## src/rtl/cart_rom_arbiter.sv

```systemverilog
`timescale 1ns/1ps
// cart_rom_arbiter: shares one cartridge ROM read bus between the splash
// generator (port 0) and the game/loader path (port 1). One read in flight,
// round-robin or fixed-priority grant, synchronized rom_bsy, sticky timeout.
module cart_rom_arbiter #(
    parameter int unsigned ADDR_W      = 16,
    parameter int unsigned SYNC_STAGES = 2,
    parameter int unsigned ACK_TIMEOUT = 64,
    parameter bit          PRIO_FIXED  = 1'b0
) (
    input  logic              clk_8m,
    input  logic              rst_n,
    input  logic [ADDR_W-1:0] req0_addr,
    input  logic              req0_rd,
    output logic [7:0]        req0_data,
    output logic              req0_bsy,
    input  logic [ADDR_W-1:0] req1_addr,
    input  logic              req1_rd,
    output logic [7:0]        req1_data,
    output logic              req1_bsy,
    output logic [ADDR_W-1:0] rom_addr,
    output logic              rom_rd,
    input  logic [7:0]        rom_data,
    input  logic              rom_bsy,
    output logic              gnt,
    output logic              timeout_err,
    input  logic              err_clr
);

    localparam int unsigned CNT_W = $clog2(ACK_TIMEOUT + 1);
    localparam logic [CNT_W-1:0] CNT_LAST = CNT_W'(ACK_TIMEOUT - 1);

    typedef enum logic [1:0] {S_IDLE, S_ISSUE, S_WAIT, S_DONE} state_t;

    state_t              state, state_d;
    logic [SYNC_STAGES-1:0] bsy_sync;
    logic                bsy_s;
    logic                rd0_q, rd1_q;
    logic                rise0, rise1;
    logic                pend0, pend1;
    logic [ADDR_W-1:0]   addr0_q, addr1_q;
    logic                rr_ptr;
    logic                pick;
    logic                grant;
    logic                timeout_hit;
    logic [CNT_W-1:0]    cnt;

    assign bsy_s    = bsy_sync[SYNC_STAGES-1];
    assign rise0    = req0_rd & ~rd0_q;
    assign rise1    = req1_rd & ~rd1_q;
    assign req0_bsy = pend0;
    assign req1_bsy = pend1;

    // Synchronize the asynchronous ROM busy line.
    always_ff @(posedge clk_8m or negedge rst_n) begin
        if (!rst_n) begin
            bsy_sync <= '0;
        end else begin
            bsy_sync[0] <= rom_bsy;
            for (int unsigned i = 1; i < SYNC_STAGES; i++) begin
                bsy_sync[i] <= bsy_sync[i-1];
            end
        end
    end

    // FSM state register.
    always_ff @(posedge clk_8m or negedge rst_n) begin
        if (!rst_n) begin
            state <= S_IDLE;
        end else begin
            state <= state_d;
        end
    end

    // Arbitration choice and next-state decode.
    always_comb begin
        state_d     = state;
        grant       = 1'b0;
        timeout_hit = 1'b0;
        if (PRIO_FIXED) begin
            pick = pend0 ? 1'b0 : 1'b1;
        end else begin
            pick = (rr_ptr ? pend1 : pend0) ? rr_ptr : ~rr_ptr;
        end
        case (state)
            S_IDLE: begin
                if (pend0 || pend1) begin
                    grant   = 1'b1;
                    state_d = S_ISSUE;
                end
            end
            S_ISSUE: begin
                if (bsy_s) begin
                    state_d = S_WAIT;
                end else if (cnt == CNT_LAST) begin
                    timeout_hit = 1'b1;
                    state_d     = S_DONE;
                end
            end
            S_WAIT: begin
                if (!bsy_s) state_d = S_DONE;
            end
            S_DONE:  state_d = S_IDLE;
            default: state_d = S_IDLE;
        endcase
    end

    // Request edge capture, pending flags and per-port read data.
    always_ff @(posedge clk_8m or negedge rst_n) begin
        if (!rst_n) begin
            rd0_q     <= 1'b0;
            rd1_q     <= 1'b0;
            pend0     <= 1'b0;
            pend1     <= 1'b0;
            addr0_q   <= '0;
            addr1_q   <= '0;
            req0_data <= '0;
            req1_data <= '0;
        end else begin
            rd0_q <= req0_rd;
            rd1_q <= req1_rd;
            // A rising edge while already pending is a protocol violation and is dropped.
            if (state == S_DONE && !gnt) begin
                pend0     <= 1'b0;
                req0_data <= rom_data;
            end else if (rise0 && !pend0) begin
                pend0   <= 1'b1;
                addr0_q <= req0_addr;
            end
            if (state == S_DONE && gnt) begin
                pend1     <= 1'b0;
                req1_data <= rom_data;
            end else if (rise1 && !pend1) begin
                pend1   <= 1'b1;
                addr1_q <= req1_addr;
            end
        end
    end

    // ROM bus drive, grant record, ack timer, RR pointer and error flag.
    always_ff @(posedge clk_8m or negedge rst_n) begin
        if (!rst_n) begin
            rom_addr    <= '0;
            rom_rd      <= 1'b0;
            gnt         <= 1'b0;
            cnt         <= '0;
            rr_ptr      <= 1'b0;
            timeout_err <= 1'b0;
        end else begin
            if (grant) begin
                rom_addr <= pick ? addr1_q : addr0_q;
                rom_rd   <= 1'b1;
                gnt      <= pick;
                cnt      <= '0;
            end else if (state == S_ISSUE) begin
                if (bsy_s || timeout_hit) begin
                    rom_rd <= 1'b0;
                end else begin
                    cnt <= cnt + 1'b1;
                end
            end
            if (state == S_DONE) begin
                rr_ptr <= ~gnt;
            end
            if (timeout_hit) begin
                timeout_err <= 1'b1;
            end else if (err_clr) begin
                timeout_err <= 1'b0;
            end
        end
    end

endmodule

```

## config.mk

```make
export PLATFORM = asap7
export DESIGN_NAME = cart_rom_arbiter
export DESIGN_NICKNAME = d
export VERILOG_FILES = /design/src/rtl/cart_rom_arbiter.sv
export SDC_FILE = /design/constraint.sdc
export NUM_CORES = 1
export LEC_CHECK = 0
export BUFFER_PORTS_ARGS = -buffer_cell BUFx2_ASAP7_75t_R
export CORE_MARGIN = 1.5
export CORE_UTILIZATION = 43
export CORNER = BC
export DETAILED_ROUTE_END_ITERATION = 10
export PLACE_DENSITY = 0.77
export SETUP_SLACK_MARGIN = 30.0
export SYNTH_ARGS = -nofsm -noshare
export SYNTH_HDL_FRONTEND = slang
export SYNTH_SLANG_ARGS = --single-unit
export TNS_END_PERCENT = 1
```

## constraint.sdc

```tcl
# times in ps, capacitances in fF
create_clock -name clk_8m -period 470 [get_ports clk_8m]
set_input_delay 47 -clock clk_8m [delete_from_list [all_inputs] [get_ports clk_8m]]
set_output_delay 47 -clock clk_8m [all_outputs]
set_load 0.5 [all_outputs]
```

### Word level (Yosys, flattened, before mapping)

Index checks and enable logic that the tools add are counted.

* word-level logic and storage cells: 78
* flip-flop bits (word level): 83
* input bits: 46
* output and inout port bits: 37

* reduce and logical (&&, ||, !) cells: 20
* eq/ne operators: 8
* muxes and demuxes: 25
* add/sub/neg operators: 1
* bitwise logic cells: 8

Operators by type and width (number)
* two-way mux 7 bit: 3
* two-way mux 1 bit: 16
* two-way mux 16 bit: 1
* nonzero test 2 bit: 5
* two-way mux 2 bit: 4
* one-hot mux 2 bit (4 select lines): 1
* AND reduction 2 bit: 4
* adder 7 x 1 -> 7 bit (second input constant): 1
* == test 7 x 6 -> 1 bit (second input constant): 1
* inequality test 2 bit (second input constant): 3
* inverter 1 bit: 6
* == test 2 bit (second input constant): 2
* logical AND 1 bit: 4
* logical NOT 1 bit: 3
* inequality test 3 bit (second input constant): 1
* AND reduction 3 bit: 1
* AND 1 bit: 2
* == test 2 x 1 -> 1 bit (second input constant): 1
* logical NOT 2 bit: 1
* logical OR 1 bit: 2

### Logic depth before layout (Yosys ltp)

Gate-level depths: netlist of run 1.

* depth after elaboration: 8
* depth in mapped cells: 7
* depth with buffers taken out: 4

### Worst setup path after synthesis of run 1

OpenSTA, ideal clock, no wires.

* kind: register to register
* start point: register cnt[0]
* end point: register cnt[0]
* path slack: 288.3 ps
* path buffers: 0
* setup time: 14.8 ps
* stages on the path, launching flop included: 5
* required time: 455.2 ps
* arrival time: 166.9 ps
* path through: DFFASRHQNx1 OR4x1 OR4x1 NAND2x1 OA211x2

* word-level cells in the longest chain between the ends: 7

RTL lines
* start: declaration: RTL line 46 `logic [CNT_W-1:0] cnt;`
* start signal: assignment: RTL line 159 `cnt <= cnt + 1'b1;`
* == test 7 x 6 -> 1 bit: RTL line 95 `end else if (cnt == CNT_LAST) begin`
* two-way mux 1 bit: RTL line 95
* two-way mux 1 bit: RTL line 93 `if (bsy_s) begin`
* two-way mux 1 bit: RTL line 85 `case (state)`
* logical OR 1 bit: RTL line 156 `if (bsy_s || timeout_hit) begin`
* inequality test 2 bit (no line)
* AND reduction 2 bit (no line)

Several ways; a longest one is shown, not always the timed one. The select of a mux whose other input is x is not followed.
A chain may end at the register's enable or synchronous reset.

### Worst setup path in the final report of run 1

* start point: register state[1]
* end point: register gnt

* word-level cells in the longest chain between the ends: 2

RTL lines
* start: declaration: RTL line 35 `state_t state, state_d;`
* start signal: assignment: RTL line 71 `state <= state_d;`
* logical NOT 2 bit: RTL line 85
* two-way mux 1 bit: RTL line 85
* end signal: assignment: RTL line 153 `gnt <= pick;`
* end: declaration: RTL line 25 `output logic gnt,`

No other way between the ends.

==> flow_summary_export.csv, run 1 <==
group,metric,value,unit
setup_path,cp.required,505,ps
setup_path,path_class,"register to register",
sta,rsz0062_at_grt,"no",
route,routedWlPerCell,1.85,um
logic_synthesis,synth_cell_types,28,
place,placed_cell_area,65.3,um^2
clocking,cts.sinks,83,
outcome,status,"finished clean",
logic_synthesis,synth_area_leaders,"DFFASRHQNx1 57%, AO21x1 6.1%, AOI211x1 5.1%",
clocking,post_cts_resize_count,0,
setup_path,startpoint,"state[1]",
sta,drv_slew,0,
setup_path,timing.rr.start,"state[1]",
die,die_w,14.3,um
sta,min_period,270,ps
die,dieArea,205,um^2
power_and_ir_drop,internal_power,798,uW
global_routing,grt.busiest_layer,"M2",
place,place_hpwl,816,um
route,m4_length,91,um
die,die_height,14.3,um
logic_synthesis,syn_area,54.9,um^2
route,wl_m3,543,um
cells_and_area,layout_common_cells,"86 x BUFx2, 83 x DFFASRHQNx1, 83 x TIEHIx1, 43 x INVx1, 38 x AO21x1",
logic_synthesis,syn_inst,342,
route,ant_nets,0,
sta,slew_headroom,26.2,%
sta,worst_slew_pin_slew,236,ps
die,start_util,44.0,%
cells_and_area,diodes,0,
logic_synthesis,synth_top_area_cell,"DFFASRHQNx1",
cells_and_area,final_common_cell,"BUFx2",
clocking,cts_max_level,3,
logic_synthesis,syn_area_per_cell,0.161,um^2
global_routing,grt_pass1_vias,3523,
place,port_buffers,82,
cells_and_area,post-route-util,53.8,%
cells_and_area,area_growth,22.4,%
clocking,cts_root_buffer,"BUFx4",
power_and_ir_drop,seqPwrFrac,42.8,%
cells_and_area,finalNonFillerCells,588,
setup_path,crit_arrival,306,ps
sta,finalSetupViolCount,0,
place,dpl_worst_slack,209,ps
sta,timing.final.ws_setup,200,ps
place,dpl.cell_count,570,
route,via_per_inst,6.23,
sta,hold_viol_final,0,
global_routing,grt_use_m3,12.8,%
global_routing,grt_usage,6.57,%
power_and_ir_drop,p_per_area,18200,nW/um^2
logic_synthesis,ys_warn_count,1,
sta,fin_setup_tns,0,ps
route,wl_m2,389,um
cells_and_area,fillers,655,
cells_and_area,layout-drive-gt1-share,29.8,%
setup_path,cp_max_fo,40,
die,rows,41,
die,io_pins,83,
route,drt-total-wl,1090,um
cells_and_area,final_area,67.2,um^2
route,route.detailed.drc,0,
power_and_ir_drop,leakage,28.0,nW
clocking,cts_buffers,9,
die,core-area,125,um^2
sta,skew,2.96,ps
global_routing,grt_util_m4,2.03,%
setup_path,cp-start-kind,"register",
global_routing,overflow,0,
setup_path,setup.worst_path.end_class,"register",
global_routing,grt_util_m2,14.4,%
power_and_ir_drop,clkPwrFrac,14.1,%
sta,clock.fmax,3700,MHz
global_routing,grt_max_degree,49,
clocking,cts_tree,"built",
power_and_ir_drop,sw_frac_of_total,34.7,%
clocking,cts.clk_slew.worst_paths,17,ps
hold_path,hp-start,"err_clr",
clocking,max-clock-path-buffers,2,
flow_run,maxCapViolations,0,
power_and_ir_drop,peakVddDrop,7.13,mV
cells_and_area,layout.nets,548,
logic_synthesis,synth_seq_cells,83,
logic_synthesis,yosysTopAreaCellShare,57.3,%
power_and_ir_drop,p_comb_share,43.2,%
route,dr_total_vias,3666,
sta,fin_crit_sh,57.5,%
logic_synthesis,yosysSeqAreaShare,57.3,%
power_and_ir_drop,totalPowerFinal,1.22,mW
global_routing,grt_pass1_wl,1770,um
sta,whs,3.08,ps
power_and_ir_drop,p_sw,424,uW
route,drtIter0Drc,116,
clocking,clk-insertion-delay-late,47,ps
route,dr.pass1.iters,4,
place,globalplace.congestion,0.533,
hold_path,min_path_type,"primary input to register",
-- power groups by stage --
stage,sequential (mW),combinational [mW],clock (mW)
after floorplan,0.510,0.436,0
after global placement,0.527,0.520,0
after detailed placement,0.529,0.529,0
after CTS,0.523,0.532,0.174
after global routing,0.529,0.558,0.182
final,0.523,0.528,0.172
-- cell families (layout without fill, tap and decap cells) --
group                     count (synthesis)  count (layout)  share of synthesized area (%)
buffers and inverters                    62             144                           6.53
and+or+nand+nor                          95              95                           15.6
DFF                                      83              83                           57.3
other                                     1              83                         0.0796
xor gates and xnor gates                  1               1                          0.292
AOI/OAI and AO/OA                       100             100                           20.3
-- synth_stat cells (all sizes together) --
cell type / number
OR2: 4
TIEHI: 1
AOI21: 1
AO21: 48
AO211: 1
AND2: 3
OAI22: 1
NAND3: 1
NAND2: 32
OA21: 25
NOR2: 19
XOR2: 1
OR3: 3
AND5: 1
OA211: 4
AND4: 2
DFFASRHQN: 83
AND3: 28
OR4: 2
AOI211: 16
OAI21: 4
BUF: 19
INV: 43
-- worst max-delay path, stage by stage (launching register included) --
cell         delay, ps
DFFASRHQNx1         68
NAND2x1             20
AO21x1             100
OR2x2               39
OA21x2              16
-- area by class of cell --
class / instances / area (um^2) / share of cell area, %
clock buffers: 14 / 1.69 / 2.52
clock inverters: 1 / 0.0729 / 0.108
inverters: 43 / 1.88 / 2.80
multi-input cells: 196 / 19.8 / 29.5
flip-flops and latches: 83 / 31.5 / 46.8
well taps: 82 / 2.39 / 3.56
tie cells: 83 / 3.63 / 5.40
repair buffers: 86 / 6.28 / 9.35
-- final timing paths --
| check | cells past startpoint | slack [ps] | to |
|---|---|---|---|
| worst max-delay path | 4 | 200 | gnt |
| worst min-delay path | 2 | 3 | timeout_err |
| worst max register to register | 4 | 200 | gnt |
| worst min register to register | 1 | 31 | bsy_sync[1] |
| max in group asynchronous | 2 | 351 | addr1_q[7] |
| min in group asynchronous | 1 | 15 | rom_addr[2] |
-- registers in the layout, indices dropped and copies added, names as in the netlist, 2 cells and up --
signal / flops
addr0_q: 16
addr1_q: 16
bsy_sync: 2
cnt: 7
req0_data: 8
req1_data: 8
rom_addr: 16
state: 2
-- layer usage --
metal / share of wire [%] / vias up
M5: 5.8 / 0
M7: 0 / -
M3: 50 / 230
M2: 36 / 1997
M4: 8.4 / 72
M1: - / 1367
M6: 0 / 0
-- repair_timing --
action	in CTS	in global routing
setup buffers	0	0
hold buffers	3	0
hold endpoints to repair	3	0
No activity file was read; power rests on OpenSTA's default activity.
==> run 2, diff against run 1 <==
Settings changed: ABC_AREA set to 1, PLACE_DENSITY 0.77 to 0.79.
Clock period 470 ps to 220 ps, I/O delays scaled along.
==> run 2 against run 1 <==
Against the previous run:
- critical path depth increased by 2
- clock power up 110%
- global-route usage increased by 0.095 points
- worst hold slack got worse by 1.4 ps
- sequential share of layout area down 5.0 points
- combinational power increased by 130%
==> flow_summary_export.csv, run 2 <==
group,metric,value,unit
setup_path,path_class,"register to register",
power_and_ir_drop,totalPowerFinal,2.74,mW
route,wl_m3,527,um
logic_synthesis,syn_area,55.8,um^2
route,dr.pass1.iters,4,
global_routing,grt_max_degree,39,
route,drt-total-wl,1120,um
clocking,cts_max_level,3,
setup_path,worstReg2RegEnd,"addr1_q[7]",
logic_synthesis,async_flop_share,100,%
sta,rsz0062_at_grt,"yes",
power_and_ir_drop,p_comb_share,45.1,%
cells_and_area,final_common_cell,"BUFx2",
power_and_ir_drop,p_per_area,36400,nW/um^2
power_and_ir_drop,peakVddDrop,8.00,mV
route,routedWlPerCell,1.59,um
logic_synthesis,synth_seq_cells,83,
cells_and_area,layout.nets,660,
route,wl_m2,449,um
route,ant_nets,0,
logic_synthesis,yosysSeqAreaShare,56.4,%
cells_and_area,fillers,654,
cells_and_area,layout-drive-gt1-share,40.2,%
logic_synthesis,synth.most_common_cell,"DFFASRHQNx1",
clocking,cts.sinks,83,
clocking,cts.clk_slew.worst_paths,20,ps
logic_synthesis,yosys-top-cells-count,"83 x DFFASRHQNx1, 59 x INVx1, 42 x NAND2x1",
outcome,status,"finished clean",
route,route.detailed.drc,0,
die,die_height,14.4,um
sta,fin_setup_tns,0,ps
logic_synthesis,ys_warn_count,1,
place,globalplace.congestion,0.527,
place,port_buffers,82,
sta,min_period,185,ps
cells_and_area,top_regs,"addr0_q x16, addr1_q x16, rom_addr x16",
die,rows,41,
clocking,cts_tree,"built",
setup_path,setup.worst_path.end_class,"register",
setup_path,cp-start-kind,"register",
route,m4_length,94,um
place,place_hpwl,793,um
hold_path,hp-start,"rom_data[4]",
logic_synthesis,yosysTopAreaCellShare,56.4,%
global_routing,overflow,0,
clocking,clk-insertion-delay-late,48,ps
die,io_pins,83,
setup_path,worst-r2r-cell-count,6,
setup_path,crit_chain,"NOR2x2, NAND2x2, NAND2x2, BUFx3, NAND2x1, OA21x2",
logic_synthesis,synth_area_leaders,"DFFASRHQNx1 56%, NAND2x1 6.6%, OA21x2 6.2%",
die,core-area,126,um^2
clocking,max-clock-path-buffers,2,
power_and_ir_drop,internal_power,1.77,mW
sta,finalSetupViolCount,0,
logic_synthesis,syn_inst,363,
cells_and_area,register_area,31.5,um^2
setup_path,path_buf_inv,1,
global_routing,grt_pass1_vias,3858,
die,start_util,44.4,%
sta,worst_slew_pin_slew,77.3,ps
logic_synthesis,syn_area_per_cell,0.154,um^2
clocking,cts_buffers,9,
setup_path,crit_path_frequent_cell,"NAND2x2",
sta,slew_headroom,75.9,%
sta,whs,1.67,ps
power_and_ir_drop,p_sw,972,uW
setup_path,slowest_stage,"DFFASRHQNx1",
global_routing,grt_pass1_wl,1840,um
setup_path,cp_top_family,"simple AND/OR/NAND/NOR gates",
logic_synthesis,synth_cell_types,24,
sta,clock.fmax,5410,MHz
cells_and_area,layout_common_cells,"164 x BUFx2, 83 x DFFASRHQNx1, 83 x TIEHIx1, 59 x INVx1, 42 x NAND2x1",
flow_run,maxCapViolations,0,
power_and_ir_drop,sw_frac_of_total,35.5,%
global_routing,grt_usage,6.66,%
sta,hold_viol_final,0,
setup_path,max_stage_delay,59,ps
route,drtIter0Drc,88,
power_and_ir_drop,clkPwrFrac,13.2,%
power_and_ir_drop,seqPwrFrac,41.7,%
power_and_ir_drop,leakage,34.1,nW
cells_and_area,diodes,0,
route,dr_total_vias,4011,
hold_path,holdPathStages,4,
setup_path,rrSetupSlack,35,ps
cells_and_area,post-route-util,59.9,%
logic_synthesis,synth_top_area_cell,"DFFASRHQNx1",
setup_path,cp.required,254,ps
clocking,post_cts_resize_count,0,
clocking,cts_root_buffer,"BUFx4",
cells_and_area,area_growth,34.9,%
setup_path,timing.rr.start,"state[0]",
hold_path,min_path_type,"primary input to register",
sta,drv_slew,0,
cells_and_area,multi_input_area,20.3,um^2
sta,fin_crit_sh,84.0,%
route,via_per_inst,5.72,
hold_path,whs_endpoint,"req0_data[4]",
die,die_w,14.4,um
logic_synthesis,synth_ff_type,"DFFASRHQNx1",
sta,skew,3.74,ps
setup_path,crit_arrival,218,ps
die,dieArea,207,um^2
setup_path,cp_max_fo,12,
setup_path,startpoint,"state[0]",
## run 2: cell count changes after synthesis, moves of 4 or more
| cell | change |
|---|---|
| BUFx2 | -5 |
| OR2x2 | -4 |
| OAI22x1 | +15 |
| OA21x2 | +9 |
| AND2x2 | +15 |
| INVx1 | +16 |
| AND3x1 | -24 |
| NOR2x1 | +12 |
| NAND2x1 | +11 |
| AO21x2 | -10 |
| OA211x2 | -4 |
| AOI211x1 | -16 |
## run 2: cells by family (layout without fill, tap and decap cells)
family / after synthesis / count (layout) / share of synthesized area, %
buffers and inverters: 75 / 249 / 7.03
AND/OR/NAND/NOR: 105 / 105 / 17.5
AO/OA/AOI/OAI: 98 / 98 / 18.6
XOR/XNOR: 1 / 1 / 0.288
flip-flops: 83 / 83 / 56.4
other: 1 / 83 / 0.0784
## run 2: cell type report
cell class	count	share of cell area [%]
clock buffers	15	2.21
clock inverters	1	0.0969
inverters	60	3.51
multi-input cells	204	27.0
flip-flops and latches	83	41.8
well taps	82	3.18
tie cells	83	4.83
repair buffers	173	17.3
## run 2: worst min-delay path, stage by stage
cell	delay, ps
BUFx2	10
INVx1	8
NOR2x1	9
AO21x1	13
## run 2: power groups by stage
stage / clock, mW / sequential [mW] / combinational (mW)
finish: 0.361 / 1.14 / 1.23
global route: 0.382 / 1.16 / 1.30
detailed placement: 0 / 1.15 / 1.20
global placement: 0 / 1.16 / 1.18
floorplan: 0 / 1.13 / 0.950
CTS: 0.365 / 1.14 / 1.23
## run 2: worst max-delay path by stage
stage             endpoint  cells past startpoint  slack, ps
2_1_floorplan  addr0_q[12]                      6         43
3_3_place_gp        cnt[2]                      6         40
3_5_place_dp        cnt[2]                      6         37
4_1_cts             cnt[2]                      6         33
5_1_grt             cnt[1]                      8         29
6_report        addr1_q[7]                      6         35
## run 2: repair_timing
action	in CTS	in global routing
endpoints found under the setup margin	0	4
setup buffers	0	2
hold buffers	76	3
hold endpoints to repair	58	3
## run 2: layer usage
| layer | GRT usage, % | share of wire (%) |
|---|---|---|
| M2 | 15.6 | 40 |
| M3 | 12.7 | 47 |
| M4 | 2.15 | 8.4 |
| M5 | 2.43 | 3.9 |
| M6 | 0 | 0 |
| M7 | 0 | 0 |
## run 2: metrics by stage
stage | cell area [um^2] | setup slack, ps | cells
after global placement | 67.5 | 39.7 | 604
after global routing | 75.2 | 29.0 | 701
after CTS | 74.8 | 32.7 | 696
final | 75.2 | 35.2 | 701
after floorplan | 59.4 | 43.4 | 445
after detailed placement | 67.5 | 36.5 | 604
==> run 3, diff against run 2 <==
Clock period 220 ps to 170 ps, I/O delays scaled along.
==> run 3 against run 2 <==
Against the previous run:
- the run now ends with setup timing unresolved
- critical endpoint is now addr0_q[12]
- final area grew 4.3%
- largest cell class unchanged
- combinational power grew 43%
- worst hold slack gained 1.1 ps
==> flow_summary_export.csv, run 3 (synthesized netlist as in run 2, its figures left out) <==
group,metric,value,unit
sta,drv_slew,0,
cells_and_area,area_growth,40.7,%
sta,rsz0062_at_grt,"yes",
route,dr_total_vias,4186,
global_routing,overflow,0,
global_routing,grt_usage,7.12,%
sta,hold_viol_final,0,
place,place_hpwl,837,um
route,routedWlPerCell,1.59,um
route,route.detailed.drc,0,
power_and_ir_drop,peakVddDrop,12.6,mV
sta,slew_headroom,81.0,%
place,port_buffers,82,
clocking,cts_root_buffer,"BUFx4",
cells_and_area,layout.nets,687,
route,ant_nets,0,
route,drt-total-wl,1160,um
sta,finalSetupViolCount,5,
cells_and_area,layout-drive-gt1-share,43.5,%
sta,worst_slew_pin_slew,60.7,ps
clocking,clk-insertion-delay-late,47,ps
setup_path,cp-start-kind,"register",
die,die_w,14.4,um
place,dpl.cell_count,619,
setup_path,rrSetupSlack,-2,ps
clocking,cts.sinks,83,
hold_path,min_path_type,"primary input to register",
outcome,violations,"setup timing",
power_and_ir_drop,p_per_area,47900,nW/um^2
setup_path,worst-r2r-cell-count,6,
global_routing,grt_max_degree,26,
setup_path,cp.required,204,ps
die,dieArea,207,um^2
clocking,cts_buffers,9,
cells_and_area,layout_common_cells,"160 x BUFx2, 83 x DFFASRHQNx1, 83 x TIEHIx1, 56 x INVx1, 42 x NAND2x1",
route,drtIter0Drc,66,
clocking,max-clock-path-buffers,2,
sta,whs,2.79,ps
hold_path,holdPathStages,4,
sta,timing.final.ws_setup,-1.62,ps
route,via_per_inst,5.75,
sta,min_period,172,ps
sta,fin_crit_sh,101,%
clocking,cts_tree,"built",
global_routing,grt_pass1_vias,4173,
cells_and_area,multi_input_area,20.5,um^2
clocking,cts_max_level,3,
clocking,cts.clk_slew.worst_paths,18,ps
cells_and_area,finalNonFillerCells,728,
die,core-area,126,um^2
sta,skew,2.99,ps
die,die_height,14.4,um
power_and_ir_drop,leakage,37.5,nW
setup_path,crit_arrival,206,ps
cells_and_area,diodes,0,
flow_run,maxCapViolations,0,
cells_and_area,fillers,598,
outcome,status,"complete, but fails checks",
die,rows,41,
place,globalplace.congestion,0.551,
cells_and_area,register_area,31.5,um^2
cells_and_area,final_common_cell,"BUFx2",
die,start_util,44.4,%
sta,clock.fmax,5830,MHz
setup_path,cp_max_fo,8,
route,dr.pass1.iters,4,
global_routing,grt_pass1_wl,1960,um
setup_path,path_class,"register to register",
die,io_pins,83,
setup_path,setup.worst_path.end_class,"register",
cells_and_area,top_regs,"addr0_q x16, addr1_q x16, rom_addr x16",
[run 3: changes by cell type in the layout (fill, tap and decap cells not counted), sizes merged]
cell,change
BUF,+28
INV,-1
[run 3: layout make-up]
type / count / area share (%)
flip-flops and latches: 83 / 40.1
multi-input cells: 204 / 26.1
repair buffers: 200 / 20.2
tie cells: 83 / 4.63
inverters: 60 / 3.42
well taps: 82 / 3.05
clock buffers: 16 / 2.55
[run 3: path summary, 6_finish.rpt]
kind | start | to
max reg2reg | state[0] | addr0_q[12]
min reg2reg | bsy_sync[0] | bsy_sync[1]
max in group asynchronous | rst_n | addr1_q[5]
min in group asynchronous | rst_n | cnt[3]
min | rom_bsy | bsy_sync[0]
max | state[0] | addr0_q[12]
[run 3: per-stage QoR]
step	cell area [um^2]	power (mW)	setup slack [ps]	setup TNS, ps	util [%]
floorplan	59.4	2.69	-5.02	-115	-
global placement	69.2	3.11	2.62	0	55.1
detailed placement	69.2	3.14	-1.41	-1.41	55.1
CTS	78.0	3.73	0.142	0	62.2
global route	78.5	3.89	-5.39	-83.6	62.5
finish	78.5	3.76	-1.62	-2.66	62.5
[run 3: per-layer routing]
metal	wire length (um)	GRT usage [%]
M5	42	2.33
M6	0	0
M4	120	2.70
M7	0	0
M2	423	15.5
M3	572	14.4
[run 3: critical path, cell delays in order, from the launching register on]
cell	delay, ps
DFFASRHQNx1	58
NOR2x2	21
NAND2x2	14
NAND2x2	14
BUFx6f	20
NAND2x1	10
OA21x2	17
[run 3: what timing repair did]
action,in CTS,in global routing
setup endpoints to repair,80,90
hold endpoints to repair,73,0
pin swaps,4,4
hold buffers,86,0
setup buffers,4,1
gates resized for setup,2,17
cloned,2,0
[run 3: report_power, final]
part	total, mW	internal [mW]	leakage (nW)	switching (mW)
logic	1.76	0.943	26.1	0.812
clock network	0.525	0.286	1.61	0.240
registers	1.48	1.23	9.81	0.253
total	3.76	2.46	37.5	1.30
